**src/rtl/calc_pkg.sv**
```systemverilog
// Shared opcode constants and types for the calculator button encoder/decoder pair.
package calc_pkg;

  // 4-bit ALU opcode AL[3:0]
  typedef logic [3:0] opcode_t;

  // One decoded result: illegal flag above the {A,B,C} button triple (A is the MSB)
  typedef struct packed {
    logic       illegal;
    logic [2:0] abc;
  } entry_t;

  // Legal opcodes, named by the button triple that produces them
  localparam opcode_t OP_ABC_000 = 4'h2;
  localparam opcode_t OP_ABC_001 = 4'h0;
  localparam opcode_t OP_ABC_010 = 4'hD;
  localparam opcode_t OP_ABC_011 = 4'h9;
  localparam opcode_t OP_ABC_100 = 4'h6;
  localparam opcode_t OP_ABC_101 = 4'h1;
  localparam opcode_t OP_ABC_110 = 4'h7;
  localparam opcode_t OP_ABC_111 = 4'hA;

endpackage

```
**src/rtl/calc_dec_lut.sv**
```systemverilog
// Combinational opcode -> {illegal, abc} lookup. Unknown opcodes decode to abc=000 with illegal set.
module calc_dec_lut
  import calc_pkg::*;
(
  input  opcode_t op,
  output entry_t  entry
);

  // Reverse table of the button encoder
  always_comb begin
    entry = '{illegal: 1'b0, abc: 3'b000};
    case (op)
      OP_ABC_000: entry.abc = 3'b000;
      OP_ABC_001: entry.abc = 3'b001;
      OP_ABC_010: entry.abc = 3'b010;
      OP_ABC_011: entry.abc = 3'b011;
      OP_ABC_100: entry.abc = 3'b100;
      OP_ABC_101: entry.abc = 3'b101;
      OP_ABC_110: entry.abc = 3'b110;
      OP_ABC_111: entry.abc = 3'b111;
      default:    entry.illegal = 1'b1;
    endcase
  end

endmodule

```
**src/rtl/calc_dec.sv**
```systemverilog
// Opcode stream decoder: decodes accepted opcodes into a small output FIFO and
// keeps a saturating count plus a sticky flag of illegal opcodes.
module calc_dec
  import calc_pkg::*;
#(
  parameter int DEPTH = 2,
  parameter int ERR_W = 8
) (
  input  logic             clk,
  input  logic             rst,
  input  logic             in_valid,
  output logic             in_ready,
  input  logic [3:0]       in_op,
  output logic             out_valid,
  input  logic             out_ready,
  output logic [2:0]       out_abc,
  output logic             out_illegal,
  output logic [ERR_W-1:0] err_cnt,
  output logic             err_sticky,
  input  logic             clr_err
);

  localparam int AW    = $clog2(DEPTH);
  localparam int CNT_W = AW + 1;
  localparam logic [CNT_W-1:0] FULL_CNT = CNT_W'(DEPTH);
  localparam logic [ERR_W-1:0] ERR_MAX  = {ERR_W{1'b1}};

  entry_t           wr_entry;
  entry_t           head_entry;
  entry_t           mem_q [DEPTH];
  entry_t           mem_d [DEPTH];
  logic [AW-1:0]    wr_ptr_q, wr_ptr_d;
  logic [AW-1:0]    rd_ptr_q, rd_ptr_d;
  logic [CNT_W-1:0] count_q, count_d;
  logic [ERR_W-1:0] err_cnt_q, err_cnt_d;
  logic             err_sticky_q, err_sticky_d;
  logic             full, empty, push, pop;

  calc_dec_lut u_lut (
    .op    (opcode_t'(in_op)),
    .entry (wr_entry)
  );

  assign full      = (count_q == FULL_CNT);
  assign empty     = (count_q == '0);
  assign in_ready  = !full;
  assign out_valid = !empty;
  // Push is gated on full alone: a pop in the same cycle does not open a slot early
  assign push      = in_valid & in_ready;
  assign pop       = out_valid & out_ready;

  // Head is masked while empty so stale storage never shows on the outputs
  assign head_entry  = empty ? entry_t'('0) : mem_q[rd_ptr_q];
  assign out_abc     = head_entry.abc;
  assign out_illegal = head_entry.illegal;
  assign err_cnt     = err_cnt_q;
  assign err_sticky  = err_sticky_q;

  // FIFO storage next state: write the decoded entry at the tail slot
  always_comb begin
    for (int i = 0; i < DEPTH; i++) begin
      mem_d[i] = mem_q[i];
    end
    if (push) begin
      mem_d[wr_ptr_q] = wr_entry;
    end
  end

  // Pointer and occupancy next state; pointers wrap naturally at DEPTH (power of two)
  always_comb begin
    wr_ptr_d = wr_ptr_q;
    rd_ptr_d = rd_ptr_q;
    count_d  = count_q;
    if (push) begin
      wr_ptr_d = wr_ptr_q + 1'b1;
    end
    if (pop) begin
      rd_ptr_d = rd_ptr_q + 1'b1;
    end
    case ({push, pop})
      2'b10:   count_d = count_q + 1'b1;
      2'b01:   count_d = count_q - 1'b1;
      default: count_d = count_q;
    endcase
  end

  // Error bookkeeping: clear first, so a same-cycle illegal accept lands on a zeroed counter
  always_comb begin
    err_cnt_d    = err_cnt_q;
    err_sticky_d = err_sticky_q;
    if (clr_err) begin
      err_cnt_d    = '0;
      err_sticky_d = 1'b0;
    end
    if (push && wr_entry.illegal) begin
      err_sticky_d = 1'b1;
      if (err_cnt_d != ERR_MAX) begin
        err_cnt_d = err_cnt_d + 1'b1;
      end
    end
  end

  // Storage is not reset; the masked head and zeroed occupancy hide its contents
  always_ff @(posedge clk) begin
    for (int i = 0; i < DEPTH; i++) begin
      mem_q[i] <= mem_d[i];
    end
  end

  // Control state with synchronous reset; reset also discards any input presented alongside it
  always_ff @(posedge clk) begin
    if (rst) begin
      wr_ptr_q     <= '0;
      rd_ptr_q     <= '0;
      count_q      <= '0;
      err_cnt_q    <= '0;
      err_sticky_q <= 1'b0;
    end else begin
      wr_ptr_q     <= wr_ptr_d;
      rd_ptr_q     <= rd_ptr_d;
      count_q      <= count_d;
      err_cnt_q    <= err_cnt_d;
      err_sticky_q <= err_sticky_d;
    end
  end

endmodule

```
**config.mk**
```make
export PLATFORM = asap7
export DESIGN_NAME = calc_dec
export DESIGN_NICKNAME = d
export VERILOG_FILES = /design/src/rtl/calc_pkg.sv /design/src/rtl/calc_dec_lut.sv /design/src/rtl/calc_dec.sv
export SDC_FILE = /design/constraint.sdc
export NUM_CORES = 1
export LEC_CHECK = 0
export ABC_AREA = 1
export BUFFER_PORTS_ARGS = -buffer_cell BUFx2_ASAP7_75t_R
export CAP_MARGIN = 20
export CORE_MARGIN = 1.5
export CORE_UTILIZATION = 50
export CORNER = BC
export DETAILED_ROUTE_END_ITERATION = 10
export GPL_TIMING_DRIVEN = 1
export PLACE_DENSITY = 0.75
export SYNTH_ARGS = -nofsm -noshare
export SYNTH_HDL_FRONTEND = slang
export SYNTH_SLANG_ARGS = --single-unit
```
**constraint.sdc**
```tcl
# times in ps, capacitances in fF
create_clock -name clk -period 150 [get_ports clk]
set_input_delay 37.5 -clock clk [delete_from_list [all_inputs] [get_ports clk]]
set_output_delay 37.5 -clock clk [all_outputs]
set_load 2 [all_outputs]
```
# After elaboration in Yosys (flattened, before gate mapping)
# Memories as Yosys holds them, arrays and structs flattened. A register that Yosys moved wholly into a read port is not among the register bits.
# Index checks and enable logic that the tools add are counted.
[word_totals]
ff_bits = 13
ramBits = 8
in_bits = 9
output_inout_bits = 15
memories = 1
[op_classes]
add_sub_neg = 5
order_cmp = 2
eq_ne = 11
muxes = 15
n_bitwise = 3
reduce_logical = 9
[mem_list]
columns = ["memory", "depth", "word_bits", "read_ports", "rd_ports_with_merged_regs", "write_ports", "line_no", "source"]
rows = [
  ["mem_q", 2, 4, 3, 1, 2, "calc_dec.sv:30", "entry_t mem_q [DEPTH];"],
]
[ops]
columns = ["op", "n"]
rows = [
  ["$mux W8", 4],
  ["$pmux W3 S7", 1],
  ["$eq A4 B4 Y1 const B", 3],
  ["$add A8 B1 Y8 const B", 1],
  ["$bwmux W8", 1],
  ["$eq A4 B3 Y1 const B", 2],
  ["$mux W4", 2],
  ["$ne A8 B8 Y1 const B", 1],
  ["$reduce_or A8 Y1", 1],
  ["$mux W1", 5],
  ["$demux W4 S1", 1],
  ["$eq A2 B2 Y1 const B", 2],
  ["$eq A4 B1 Y1 const B", 1],
  ["$eq A4 B2 Y1 const B", 1],
  ["$logic_not A4 Y1", 1],
  ["$pmux W2 S2", 1],
  ["$reduce_bool A2 Y1", 2],
  ["$add A1 B1 Y1 const B", 2],
  ["$add A2 B1 Y2 const B", 1],
  ["$and A1 B1 Y1", 2],
  ["$eq A2 B1 Y1 const B", 1],
  ["$ge A2 B2 Y1 const B", 1],
  ["$logic_and A1 B1 Y1", 2],
  ["$logic_not A1 Y1", 2],
  ["4 further kinds", 4],
]

# Longest topological paths before layout
# Gate-level depths: netlist (run 1).
[depth]
word_depth = 7
ltp_mapped = 9
mapped_depth_nobuf = 8

# Hierarchy
# A second synthesis (run 1) with hierarchy kept.
[unflattened]
cells_unflattened = 178
hier_area_um2 = 20.995
[modules_own_cells]
columns = ["module", "instances", "cells_each", "area_per_inst_um2", "seq_area_each_um2"]
rows = [
  ["calc_dec", 1, 155, 18.575, 6.415],
  ["calc_dec_lut", 1, 23, 2.420, 0.000],
]

# Least setup slack after synthesis (run 1)
# OpenSTA, ideal clock, no wires.
[synth_path]
path_type = "reg2reg"
start = "register count_q[0]"
end = "register err_sticky_q (netlist: err_sticky)"
setup_time_ps = 15.1
arrival_ps = 153.5
setup_slack_ps = -18.6
stages_incl_launch_ff = 6
n_path_buf = 1
synth_period_minus_slack_ps = 168.6
path_cell_list = "DFFHQNx1 NAND2x2 NAND2x1 BUFx5 NOR3x2 OA21x2"
[synth_between]
elab_chain_cells = 5
elab_cells_between_ends = 6
cone_classes = "eq/ne: 1; mux: 1; bitwise: 1; reduce/logical: 3"
[synth_rtl]
columns = ["element", "line_no", "source"]
rows = [
  ["start, declared", "calc_dec.sv:34", "logic [CNT_W-1:0] count_q, count_d;"],
  ["start signal, assigned", "calc_dec.sv:121", "count_q <= count_d;"],
  ["$eq A2 B2 Y1 *", "calc_dec.sv:44", "assign full = (count_q == FULL_CNT);"],
  ["$logic_not A1 Y1 *", "calc_dec.sv:46", "assign in_ready = !full;"],
  ["named net in_ready", "calc_dec.sv:12", "output logic in_ready,"],
  ["$and A1 B1 Y1 *", "calc_dec.sv:49", "assign push = in_valid & in_ready;"],
  ["$logic_and A1 B1 Y1 *", "calc_dec.sv:95", "if (push && wr_entry.illegal) begin"],
  ["$mux W1 or $reduce_bool A2 Y1 (tied branches)", "--", ""],
  ["end signal, assigned", "calc_dec.sv:123", "err_sticky_q <= err_sticky_d;"],
  ["end, declared", "calc_dec.sv:36", "logic err_sticky_q, err_sticky_d;"],
]
# Mark *: on every way through the listed nets, which the timed path passes. The rest lies on a longest branch.
# A chain may end at the register's enable or synchronous reset.

# Final worst setup path (run 1)
[layout_path]
start = "register count_q[0]"
end = "output out_abc[1]"
[layout_between]
elab_chain_cells = 2
[layout_rtl]
columns = ["element", "line_no", "source"]
rows = [
  ["$logic_not A2 Y1", "calc_dec.sv:45", "assign empty = (count_q == '0);"],
  ["$mux W4", "calc_dec.sv:53", "assign head_entry = empty ? entry_t'('0) : mem_q[rd_ptr_q];"],
  ["end, declared", "calc_dec.sv:16", "output logic [2:0] out_abc,"],
]
# No other way between the ends.

==> metrics.json, run 1 <==
{
  "status": "complete, but fails checks",
  "failed_checks": "setup timing",
  "syn_inst": 182,
  "peakVddDrop_v": 0.00997,
  "m4RoutedLength_um": 27,
  "internal_power_of_the_cells_mw": 0.484,
  "place_worst_setup_slack_ps": -33.8,
  "synth_net_count": 191,
  "timing.clock.skew_ps": 2.77,
  "io_pins": 24,
  "power.share.clock_pct": 14.7,
  "grtUsageTotal_pct": 6.27,
  "report.final.hold_viol_count": 0,
  "leakage_power_nw": 21.4,
  "area_growth_pct": 40.1,
  "final_cell_mix": "BUFx3_ASAP7_75t_R (47), NAND2x1_ASAP7_75t_R (25), NOR2x1_ASAP7_75t_R (23), INVx1_ASAP7_75t_R (20), DFFHQNx1_ASAP7_75t_R (20)",
  "grt_setup_unrepaired": "true",
  "yosys_register_bits": 22,
  "final-seq-area_sq_um": 6.44,
  "period_minus_slack_ps": 183,
  "ys.warnings.count": 1,
  "m2_wirelength_um": 159,
  "crit_path_end_kind": "output port",
  "detailroute.via_count": 1665,
  "initial_utilization_pct": 53.4,
  "diodes": 0,
  "placement.cell_area_sq_um": 27.1,
  "placement.io_buffers": 23,
  "hpwl_detailed_um": 333,
  "cts_buffers": 3,
  "drtAntennaViolNets": 0,
  "syn_area_per_cell_sq_um": 0.119,
  "synth_compound_gate_area_share_pct": 21.7,
  "clkSlewWorstSetupHoldPaths_ps": 31,
  "synth_seq_area_share_pct": 29.6,
  "worst_ep_required_time_ps": 113,
  "cts_hold_buf": 0,
  "global_route_wire_length_before_repair_um": 736,
  "die_h_um": 9.58,
  "worst_hold_startpoint": "rst",
  "final_common_cell": "BUFx3_ASAP7_75t_R",
  "switching_power_mw": 0.244,
  "synth_flop_cell": "DFFHQNx1_ASAP7_75t_R",
  "fill_cells": 211,
  "critical-path-max-stage-delay_ps": 47,
  "crit_chain": "AND2x4, INVx4, OA211x2, BUFx3",
  "cts_tree": "built",
  "first_pass_iters": 4,
  "critical_path_cell_with_the_highest_stage_delay": "DFFHQNx2_ASAP7_75t_R",
  "post-route-util_pct": 74.8,
  "globalRouteOverflowTotal": 0,
  "crit_fanout": 5,
  "cts-htree-levels": 1,
  "simple_gate_fraction_of_synth_area_pct": 36.9,
  "crit_arrival_ps": 145,
  "report.final.slew_viol_count": 0,
  "dp.cells": 273,
  "finalWirelength_um": 440,
  "floorplan.die.width_um": 9.58,
  "max-cap-violations": 0,
  "grt_max_degree": 14,
  "power.switching_fraction_pct": 33.5,
  "finalInstanceArea_sq_um": 30.4,
  "slew_headroom_pct": 83.9,
  "finalWorstSetupSlack_ps": -32.8,
  "post-route-period-util_pct": 122,
  "clk-insertion-delay-late_ps": 36,
  "core_region_area_sq_um": 40.6,
  "synth_comb_area_leader": "simple AND/OR/NAND/NOR gates",
  "area_of_combinational_cells_with_multiple_inputs_sq_um": 14.3,
  "async_flop_share_pct": 0,
  "maxClockFrequency_mhz": 5470,
  "number_of_clock_sinks_seen_by_cts": 22,
  "syn-cell-area_sq_um": 21.7,
  "worstMarginPinSlew_ps": 51.6,
  "cp-startpoint": "count_q[0]",
  "final_layout_size_suffix_gt1_share_pct": 50.4,
  "yosys.area_share.adder_pct": 0,
  "setup_violations": 28,
  "start_kind": "flop",
  "root_buffer": "BUFx2_ASAP7_75t_R",
  "routedWlPerCell_um": 1.49,
  "cts_max_path_buffers": 2,
  "detail_route.iter0.violations": 12,
  "first_global_vias": 1664,
  "criticalPathCategory": "flop to output port",
  "fp-row-count": 23,
  "power.sequential.fraction_pct": 40.8,
  "fin_cells": 296,
  "drc_errors": 0,
  "pwr_density_cell_mw_per_mm2": 24000,
  "hp-class": "input pin to flop",
  "finalNetCount": 260,
  "power.combinational.fraction_pct": 44.5,
  "m3RoutedLength_um": 241,
  "yosys.cell_types.count": 26,
  "synth_xor_xnor_area_share_pct": 2.96,
  "worstReg2RegStart": "count_q[0]",
  "die-area_sq_um": 91.9,
  "vias_per_cell": 5.63,
  "gpl.final_weighted_congestion": 0.518
}
-- power groups by stage --
stage / clock network, mW / registers [mW] / logic, mW
after CTS: 0.106 / 0.295 / 0.285
after global routing: 0.114 / 0.299 / 0.337
final: 0.107 / 0.297 / 0.324
after floorplan: 0 / 0.300 / 0.183
after global placement: 0 / 0.306 / 0.230
after detailed placement: 0 / 0.307 / 0.234
-- metrics by stage --
step	TNS [ps]	hold WS, ps	power, mW
2_1_floorplan	-100	33.8	0.483
3_3_place_gp	-342	44.7	0.536
3_5_place_dp	-394	45.9	0.540
4_1_cts	-297	20.0	0.687
5_1_grt	-698	19.2	0.750
6_report	-552	19.1	0.728
-- sequential cells by signal, indices dropped and copies added (netlist names), named ones only --
| name | count |
|---|---|
| rd_ptr_q | 1 |
| wr_ptr_q | 1 |
| mem_q | 8 |
| err_cnt | 8 |
| count_q | 2 |
| err_sticky | 1 |
-- cell usage after synthesis, types with 2 or more instances --
cell type,n,area share [%]
INVx2_ASAP7_75t_R,3,0.81
AND3x1_ASAP7_75t_R,2,0.81
OR2x2_ASAP7_75t_R,2,0.81
BUFx2_ASAP7_75t_R,2,0.67
OA21x2_ASAP7_75t_R,3,1.4
NAND2x1_ASAP7_75t_R,28,11
XOR2x2_ASAP7_75t_R,3,2.2
OAI21x1_ASAP7_75t_R,12,6.5
NAND2x2_ASAP7_75t_R,5,3.4
AND2x2_ASAP7_75t_R,7,2.8
AO21x1_ASAP7_75t_R,7,2.8
NOR2x1_ASAP7_75t_R,29,12
NOR2x2_ASAP7_75t_R,4,2.7
INVx1_ASAP7_75t_R,26,5.2
DFFHQNx1_ASAP7_75t_R,22,30
AOI21x1_ASAP7_75t_R,12,6.5
OA211x2_ASAP7_75t_R,6,3.2
-- cell families after synthesis --
family,Yosys count
compound gates,42
flops,22
buf+inv,34
simple gates,80
xor+xnor,4
-- worst paths after layout --
kind / endpoint / slack (ps) / cells past startpoint
worst max-delay path: out_abc[1] / -33 / 4
worst min-delay path: err_sticky / 19 / 3
worst min register to register: mem_q[1][0] / 47 / 2
worst max register to register: mem_q[1][3] / -24 / 9
-- critical path, delay by kind of cell, from the launching register on --
family | cells | cell delay, ps
AO/OA/AOI/OAI | 1 | 25
buffers and inverters | 2 | 20
flip-flops | 1 | 47
AND/OR/NAND/NOR | 1 | 16
-- final cells by class --
cell class	count	area share [%]
sequential	22	21.2
timing repair buffer	68	21.2
inverter	29	4.99
clock buffer	3	0.720
tap	46	4.42
multi-input combinational	127	47.2
clock inverter	1	0.240
-- what timing repair did --
action | in CTS | in global routing
gates resized for setup | 18 | 19
gates cloned | 1 | 0
pin swaps | 20 | 12
endpoints found under the setup margin | 19 | 34
setup buffers | 10 | 10
-- per-layer routing --
metal / part of all wire [%] / up-vias / track usage (%)
M5: 3.0 / 0 / 2.16
M7: 0 / - / 0
M4: 6.1 / 15 / 1.50
M1: - / 701 / -
M2: 36 / 889 / 12.8
M3: 55 / 60 / 13.8
M6: 0 / 0 / 0
Power figures use the tool's default switching activity.
==> inputs of run 2 (changes only) <==
--- a/config.mk
+++ b/config.mk
@@ -12,8 +12,9 @@
 export CORE_UTILIZATION = 50
 export CORNER = BC
 export DETAILED_ROUTE_END_ITERATION = 10
+export GPL_ROUTABILITY_DRIVEN = 0
 export GPL_TIMING_DRIVEN = 1
-export PLACE_DENSITY = 0.75
+export PLACE_DENSITY = 0.73
 export SYNTH_ARGS = -nofsm -noshare
 export SYNTH_HDL_FRONTEND = slang
 export SYNTH_SLANG_ARGS = --single-unit
==> constraint.sdc (replaced) <==
# times in ps, capacitances in fF
create_clock -name clk -period 210 [get_ports clk]
set_input_delay 52.5 -clock clk [delete_from_list [all_inputs] [get_ports clk]]
set_output_delay 52.5 -clock clk [all_outputs]
set_load 2 [all_outputs]
==> run 2 against run 1 <==
Against the previous run: combinational power fell by 51%; die area did not move; clock power fell by 36%; sequential share of layout area rose by 4.4 points; sequential cell count did not move; sequential power fell by 29%; critical path depth fell by 1; final area fell by 17%; first-iteration DRC count rose to 3.5 times the previous value; global-route usage fell by 0.95 points; the flow now finishes without violations; hold slack improved by 18 ps; highest routed layer unchanged; register-to-register slack improved by 38 ps.
==> metrics.json, run 2 (same netlist as run 1, synthesis figures left out) <==
{
  "status": "complete, no violations",
  "crit_chain": "NAND2x1, OA211x2, BUFx2",
  "grt_setup_unrepaired": "false",
  "detail_route.iter0.violations": 42,
  "max-cap-violations": 0,
  "timing.clock.skew_ps": 2.95,
  "clkSlewWorstSetupHoldPaths_ps": 27,
  "grtUsageTotal_pct": 5.33,
  "hold_depth": 2,
  "post-route-util_pct": 61.9,
  "hp-class": "input pin to flop",
  "worst_ep_required_time_ps": 158,
  "r2r_end": "mem_q[1][3]",
  "fill_cells": 223,
  "crit_fanout": 8,
  "period_minus_slack_ps": 204,
  "grt_max_degree": 13,
  "clk-insertion-delay-late_ps": 35,
  "criticalPathCategory": "flop to output port",
  "hpwl_detailed_um": 308,
  "first_global_vias": 1487,
  "critical_path_cell_with_the_highest_stage_delay": "DFFHQNx1_ASAP7_75t_R",
  "area_growth_pct": 15.9,
  "die_h_um": 9.58,
  "report.final.slew_viol_count": 0,
  "cts_hold_buf": 0,
  "peakVddDrop_v": 0.00456,
  "global_route_wire_length_before_repair_um": 636,
  "drc_errors": 0,
  "path_depth": 3,
  "rr_worst_depth": 8,
  "cts_max_path_buffers": 2,
  "maxClockFrequency_mhz": 4890,
  "report.final.hold_viol_count": 0,
  "pwr_density_cell_mw_per_mm2": 17400,
  "initial_utilization_pct": 53.4,
  "slew_headroom_pct": 81.5,
  "worstMarginPinSlew_ps": 59.0,
  "cts-htree-levels": 1,
  "die-area_sq_um": 91.9,
  "totalNegativeSetupSlack_ps": 0,
  "hold-path-endpoint": "err_cnt[4]",
  "worstReg2RegStart": "count_q[0]",
  "cp_top_family": "flip-flops",
  "worst-path-buf-inv": 1,
  "placement.io_buffers": 23,
  "reg2reg_setup_slack_ps": 14,
  "first_pass_iters": 3,
  "core_region_area_sq_um": 40.6,
  "number_of_clock_sinks_seen_by_cts": 22,
  "cts_tree": "built",
  "globalRouteOverflowTotal": 0,
  "finalWirelength_um": 373,
  "routedWlPerCell_um": 1.45,
  "floorplan.die.width_um": 9.58,
  "leakage_power_nw": 15.7,
  "diodes": 0,
  "final_cell_mix": "NOR2x1_ASAP7_75t_R (29), NAND2x1_ASAP7_75t_R (28), BUFx2_ASAP7_75t_R (26), INVx1_ASAP7_75t_R (25), DFFHQNx1_ASAP7_75t_R (21)",
  "detailroute.via_count": 1460,
  "fp-row-count": 23,
  "start_kind": "flop",
  "post-route-period-util_pct": 97.3,
  "worst_hold_startpoint": "rst",
  "io_pins": 24,
  "cts_buffers": 3,
  "crit_arrival_ps": 152,
  "root_buffer": "BUFx2_ASAP7_75t_R",
  "final_common_cell": "NOR2x1_ASAP7_75t_R",
  "drtAntennaViolNets": 0,
  "setup_violations": 0,
  "finalNetCount": 223,
  "critical-path-max-stage-delay_ps": 63,
  "place_worst_setup_slack_ps": 8.66,
  "area_of_combinational_cells_with_multiple_inputs_sq_um": 13.3,
  "vias_per_cell": 5.66,
  "crit_path_end_kind": "output port",
  "finalWorstSetupSlack_ps": 5.58,
  "final-seq-area_sq_um": 6.43,
  "final_layout_size_suffix_gt1_share_pct": 34.4
}
run 2: cell types whose count changed in the layout (fill, tap and decap cells not counted), sizes merged:
| cell | delta |
|---|---|
| BUF | -36 |
| INV | -1 |
| NOR3 | -1 |
run 2: layout make-up:
type / count / area share (%)
inverter: 29 / 5.28
multi-input combinational: 126 / 53.1
tap: 46 / 5.34
sequential: 22 / 25.6
timing repair buffer: 32 / 9.81
clock buffer: 3 / 0.871
run 2: worst reg2reg max path: cells and delay by family (launching register included):
kind                   cells  stage delay, ps
and+or+nand+nor            4              77
AOI/OAI and AO/OA          1              18
DFF                        1              45
buffers and inverters      3              57
run 2: power by group:
group / leakage (nW) / internal, mW / switching [mW]
registers: 3.58 / 0.194 / 0.0163
logic: 12.0 / 0.0766 / 0.0833
clock network: 0.130 / 0.0197 / 0.0483
total: 15.7 / 0.290 / 0.148
run 2: how the worst max path moves through the flow:
stage / end / slack, ps
floorplan: err_sticky / 30
global placement: err_cnt[2] / 12
detailed placement: err_cnt[2] / 9
CTS: out_abc[2] / 4
global route: out_abc[0] / 0.4
finish: out_abc[0] / 6
run 2: per-stage QoR:
| step | total power, mW | hold WS (ps) | area [sq um] | std cells |
|---|---|---|---|---|
| global placement | 0.364 | 44.6 | 24.6 | 252 |
| global route | 0.452 | 37.6 | 25.1 | 258 |
| finish | 0.438 | 37.4 | 25.1 | 258 |
| CTS | 0.436 | 37.5 | 25.0 | 257 |
| floorplan | 0.339 | 43.7 | 21.7 | 182 |
| detailed placement | 0.368 | 44.8 | 24.6 | 252 |
run 2: metal layers:
layer	share of wire [%]	up-vias	global-route usage (%)	wire length, um
M4	6.7	15	1.86	25
M7	0	-	0	0
M1	-	625	-	-
M2	39	768	11.4	147
M3	51	52	11.3	190
M5	2.4	0	1.13	9
M6	0	0	0	0
run 2: repair_timing:
item	CTS	global route
setup buffers	2	1
resized for setup	1	1
pin swaps	0	0
endpoints found under the hold margin	0	0
endpoints found under the setup margin	4	4
==> inputs of run 3 (changes only) <==
--- a/config.mk
+++ b/config.mk
@@ -14,6 +14,7 @@
 export DETAILED_ROUTE_END_ITERATION = 10
 export GPL_ROUTABILITY_DRIVEN = 0
 export GPL_TIMING_DRIVEN = 1
+export MAX_ROUTING_LAYER = M5
 export PLACE_DENSITY = 0.73
 export SYNTH_ARGS = -nofsm -noshare
 export SYNTH_HDL_FRONTEND = slang
==> run 3 against run 2 <==
Against the previous run: core utilization down 0.18 points; clock skew up 0.11 ps; largest power group unchanged; largest cell class unchanged; count of clock-buffer cells in the layout unchanged; fmax up 1.7%; sequential power about the same; highest routed layer unchanged; sequential share of layout area up 0.13 points.
==> metrics.json, run 3 (same netlist as run 1, synthesis figures left out) <==
{
  "area_growth_pct": 15.5,
  "finalWorstSetupSlack_ps": 9.01,
  "number_of_clock_sinks_seen_by_cts": 22,
  "cts_max_path_buffers": 2,
  "clk-insertion-delay-late_ps": 36,
  "grt_setup_unrepaired": "false",
  "totalNegativeSetupSlack_ps": 0,
  "die-area_sq_um": 91.9,
  "core_region_area_sq_um": 40.6,
  "post-route-period-util_pct": 95.7,
  "initial_utilization_pct": 53.4,
  "placement.io_buffers": 23,
  "drtAntennaViolNets": 0,
  "cts-htree-levels": 1,
  "post-layout-total-power_mw": 0.436,
  "drc_errors": 0,
  "setup_violations": 0,
  "hpwl_detailed_um": 300,
  "cp_top_family": "flip-flops",
  "max-cap-violations": 0,
  "io_pins": 24,
  "final_layout_size_suffix_gt1_share_pct": 34.6,
  "crit_arrival_ps": 148,
  "final_cell_mix": "NOR2x1_ASAP7_75t_R (29), NAND2x1_ASAP7_75t_R (28), BUFx2_ASAP7_75t_R (26), INVx1_ASAP7_75t_R (25), DFFHQNx1_ASAP7_75t_R (20)",
  "hp-class": "input pin to flop",
  "fill_cells": 227,
  "maxClockFrequency_mhz": 4980,
  "report.final.slew_viol_count": 0,
  "die_h_um": 9.58,
  "final_common_cell": "NOR2x1_ASAP7_75t_R",
  "m3RoutedLength_um": 181,
  "start_kind": "flop",
  "grtUsageTotal_pct": 6.85,
  "diodes": 0,
  "first_global_vias": 1489,
  "criticalPathCategory": "flop to output port",
  "clkSlewWorstSetupHoldPaths_ps": 28,
  "period_minus_slack_ps": 201,
  "detail_route.iter0.violations": 24,
  "vias_per_cell": 5.76,
  "top_layer_used": "M5",
  "crit_chain": "AND2x2, INVx2, OA211x2, BUFx2",
  "slew_headroom_pct": 81.2,
  "crit_fanout": 5,
  "first_pass_iters": 2,
  "m2_wirelength_um": 146,
  "peakVddDrop_v": 0.00504,
  "root_buffer": "BUFx2_ASAP7_75t_R",
  "finalNetCount": 222,
  "detailroute.via_count": 1480,
  "pwr_density_cell_mw_per_mm2": 17400,
  "timing.clock.skew_ps": 3.06,
  "critical-path-max-stage-delay_ps": 45,
  "global_route_wire_length_before_repair_um": 626,
  "fp-row-count": 23,
  "finalWirelength_um": 367,
  "cts_buffers": 3,
  "fin_cells": 257,
  "globalRouteOverflowTotal": 0,
  "cts_hold_buf": 0,
  "crit_path_end_kind": "output port",
  "leakage_power_nw": 15.7,
  "critical_path_cell_with_the_highest_stage_delay": "DFFHQNx2_ASAP7_75t_R",
  "status": "complete, no violations",
  "worstMarginPinSlew_ps": 60.2,
  "worst_ep_required_time_ps": 158,
  "worst-path-buf-inv": 2,
  "grt_max_degree": 13,
  "floorplan.die.width_um": 9.58,
  "routedWlPerCell_um": 1.43,
  "report.final.hold_viol_count": 0,
  "place_worst_setup_slack_ps": 8.64,
  "cts_tree": "built",
  "dp.cells": 252,
  "m4RoutedLength_um": 25
}
run 3: what timing repair did:
action | 4_1_cts | 5_1_grt
setup buffers | 2 | 0
pin swaps | 0 | 0
gates resized for setup | 1 | 2
setup endpoints to repair | 4 | 4
run 3: layer usage:
metal  up-vias  GRT usage (%)
M6           0              -
M7           -              -
M5           0           1.78
M2         781           11.2
M3          60           10.7
M4          16           1.81
M1         623              -
run 3: through the flow:
stage	hold WS [ps]	utilization (%)	instance area, sq um
2_1_floorplan	43.7	-	21.7
3_3_place_gp	44.6	60.7	24.6
3_5_place_dp	44.7	60.7	24.6
4_1_cts	37.0	61.7	25.0
5_1_grt	38.0	61.7	25.0
6_report	37.0	61.7	25.0
run 3: where the power goes:
| part | total, mW | internal [mW] | leakage, nW | switching (mW) |
|---|---|---|---|---|
| Clock | 0.0690 | 0.0197 | 0.130 | 0.0493 |
| Combinational | 0.156 | 0.0736 | 11.9 | 0.0827 |
| Sequential | 0.211 | 0.194 | 3.62 | 0.0163 |
| Total | 0.436 | 0.288 | 15.7 | 0.148 |
run 3: worst paths after layout:
check / start / end / slack [ps] / cells after the start
worst max-delay path: count_q[0] / out_abc[2] / 9 / 4
worst max register to register: count_q[1] / wr_ptr_q / 23 / 7
worst min-delay path: rst / err_cnt[4] / 37 / 2
worst min register to register: mem_q[1][0] / mem_q[1][0] / 46 / 2
run 3: layout make-up:
class | count | area (sq um) | area share, %
Sequential cell | 22 | 6.44 | 25.7
Timing Repair Buffer | 31 | 2.38 | 9.49
Multi-Input combinational cell | 126 | 13.3 | 53.3
Clock buffer | 3 | 0.219 | 0.873
Inverter | 29 | 1.33 | 5.30
Tap cell | 46 | 1.34 | 5.36
run 3: worst register-to-register path: cells and delay by family, from the launching register on:
family | cells | stage delay, ps
buf+inv | 3 | 55
simple gates | 4 | 85
flops | 1 | 41
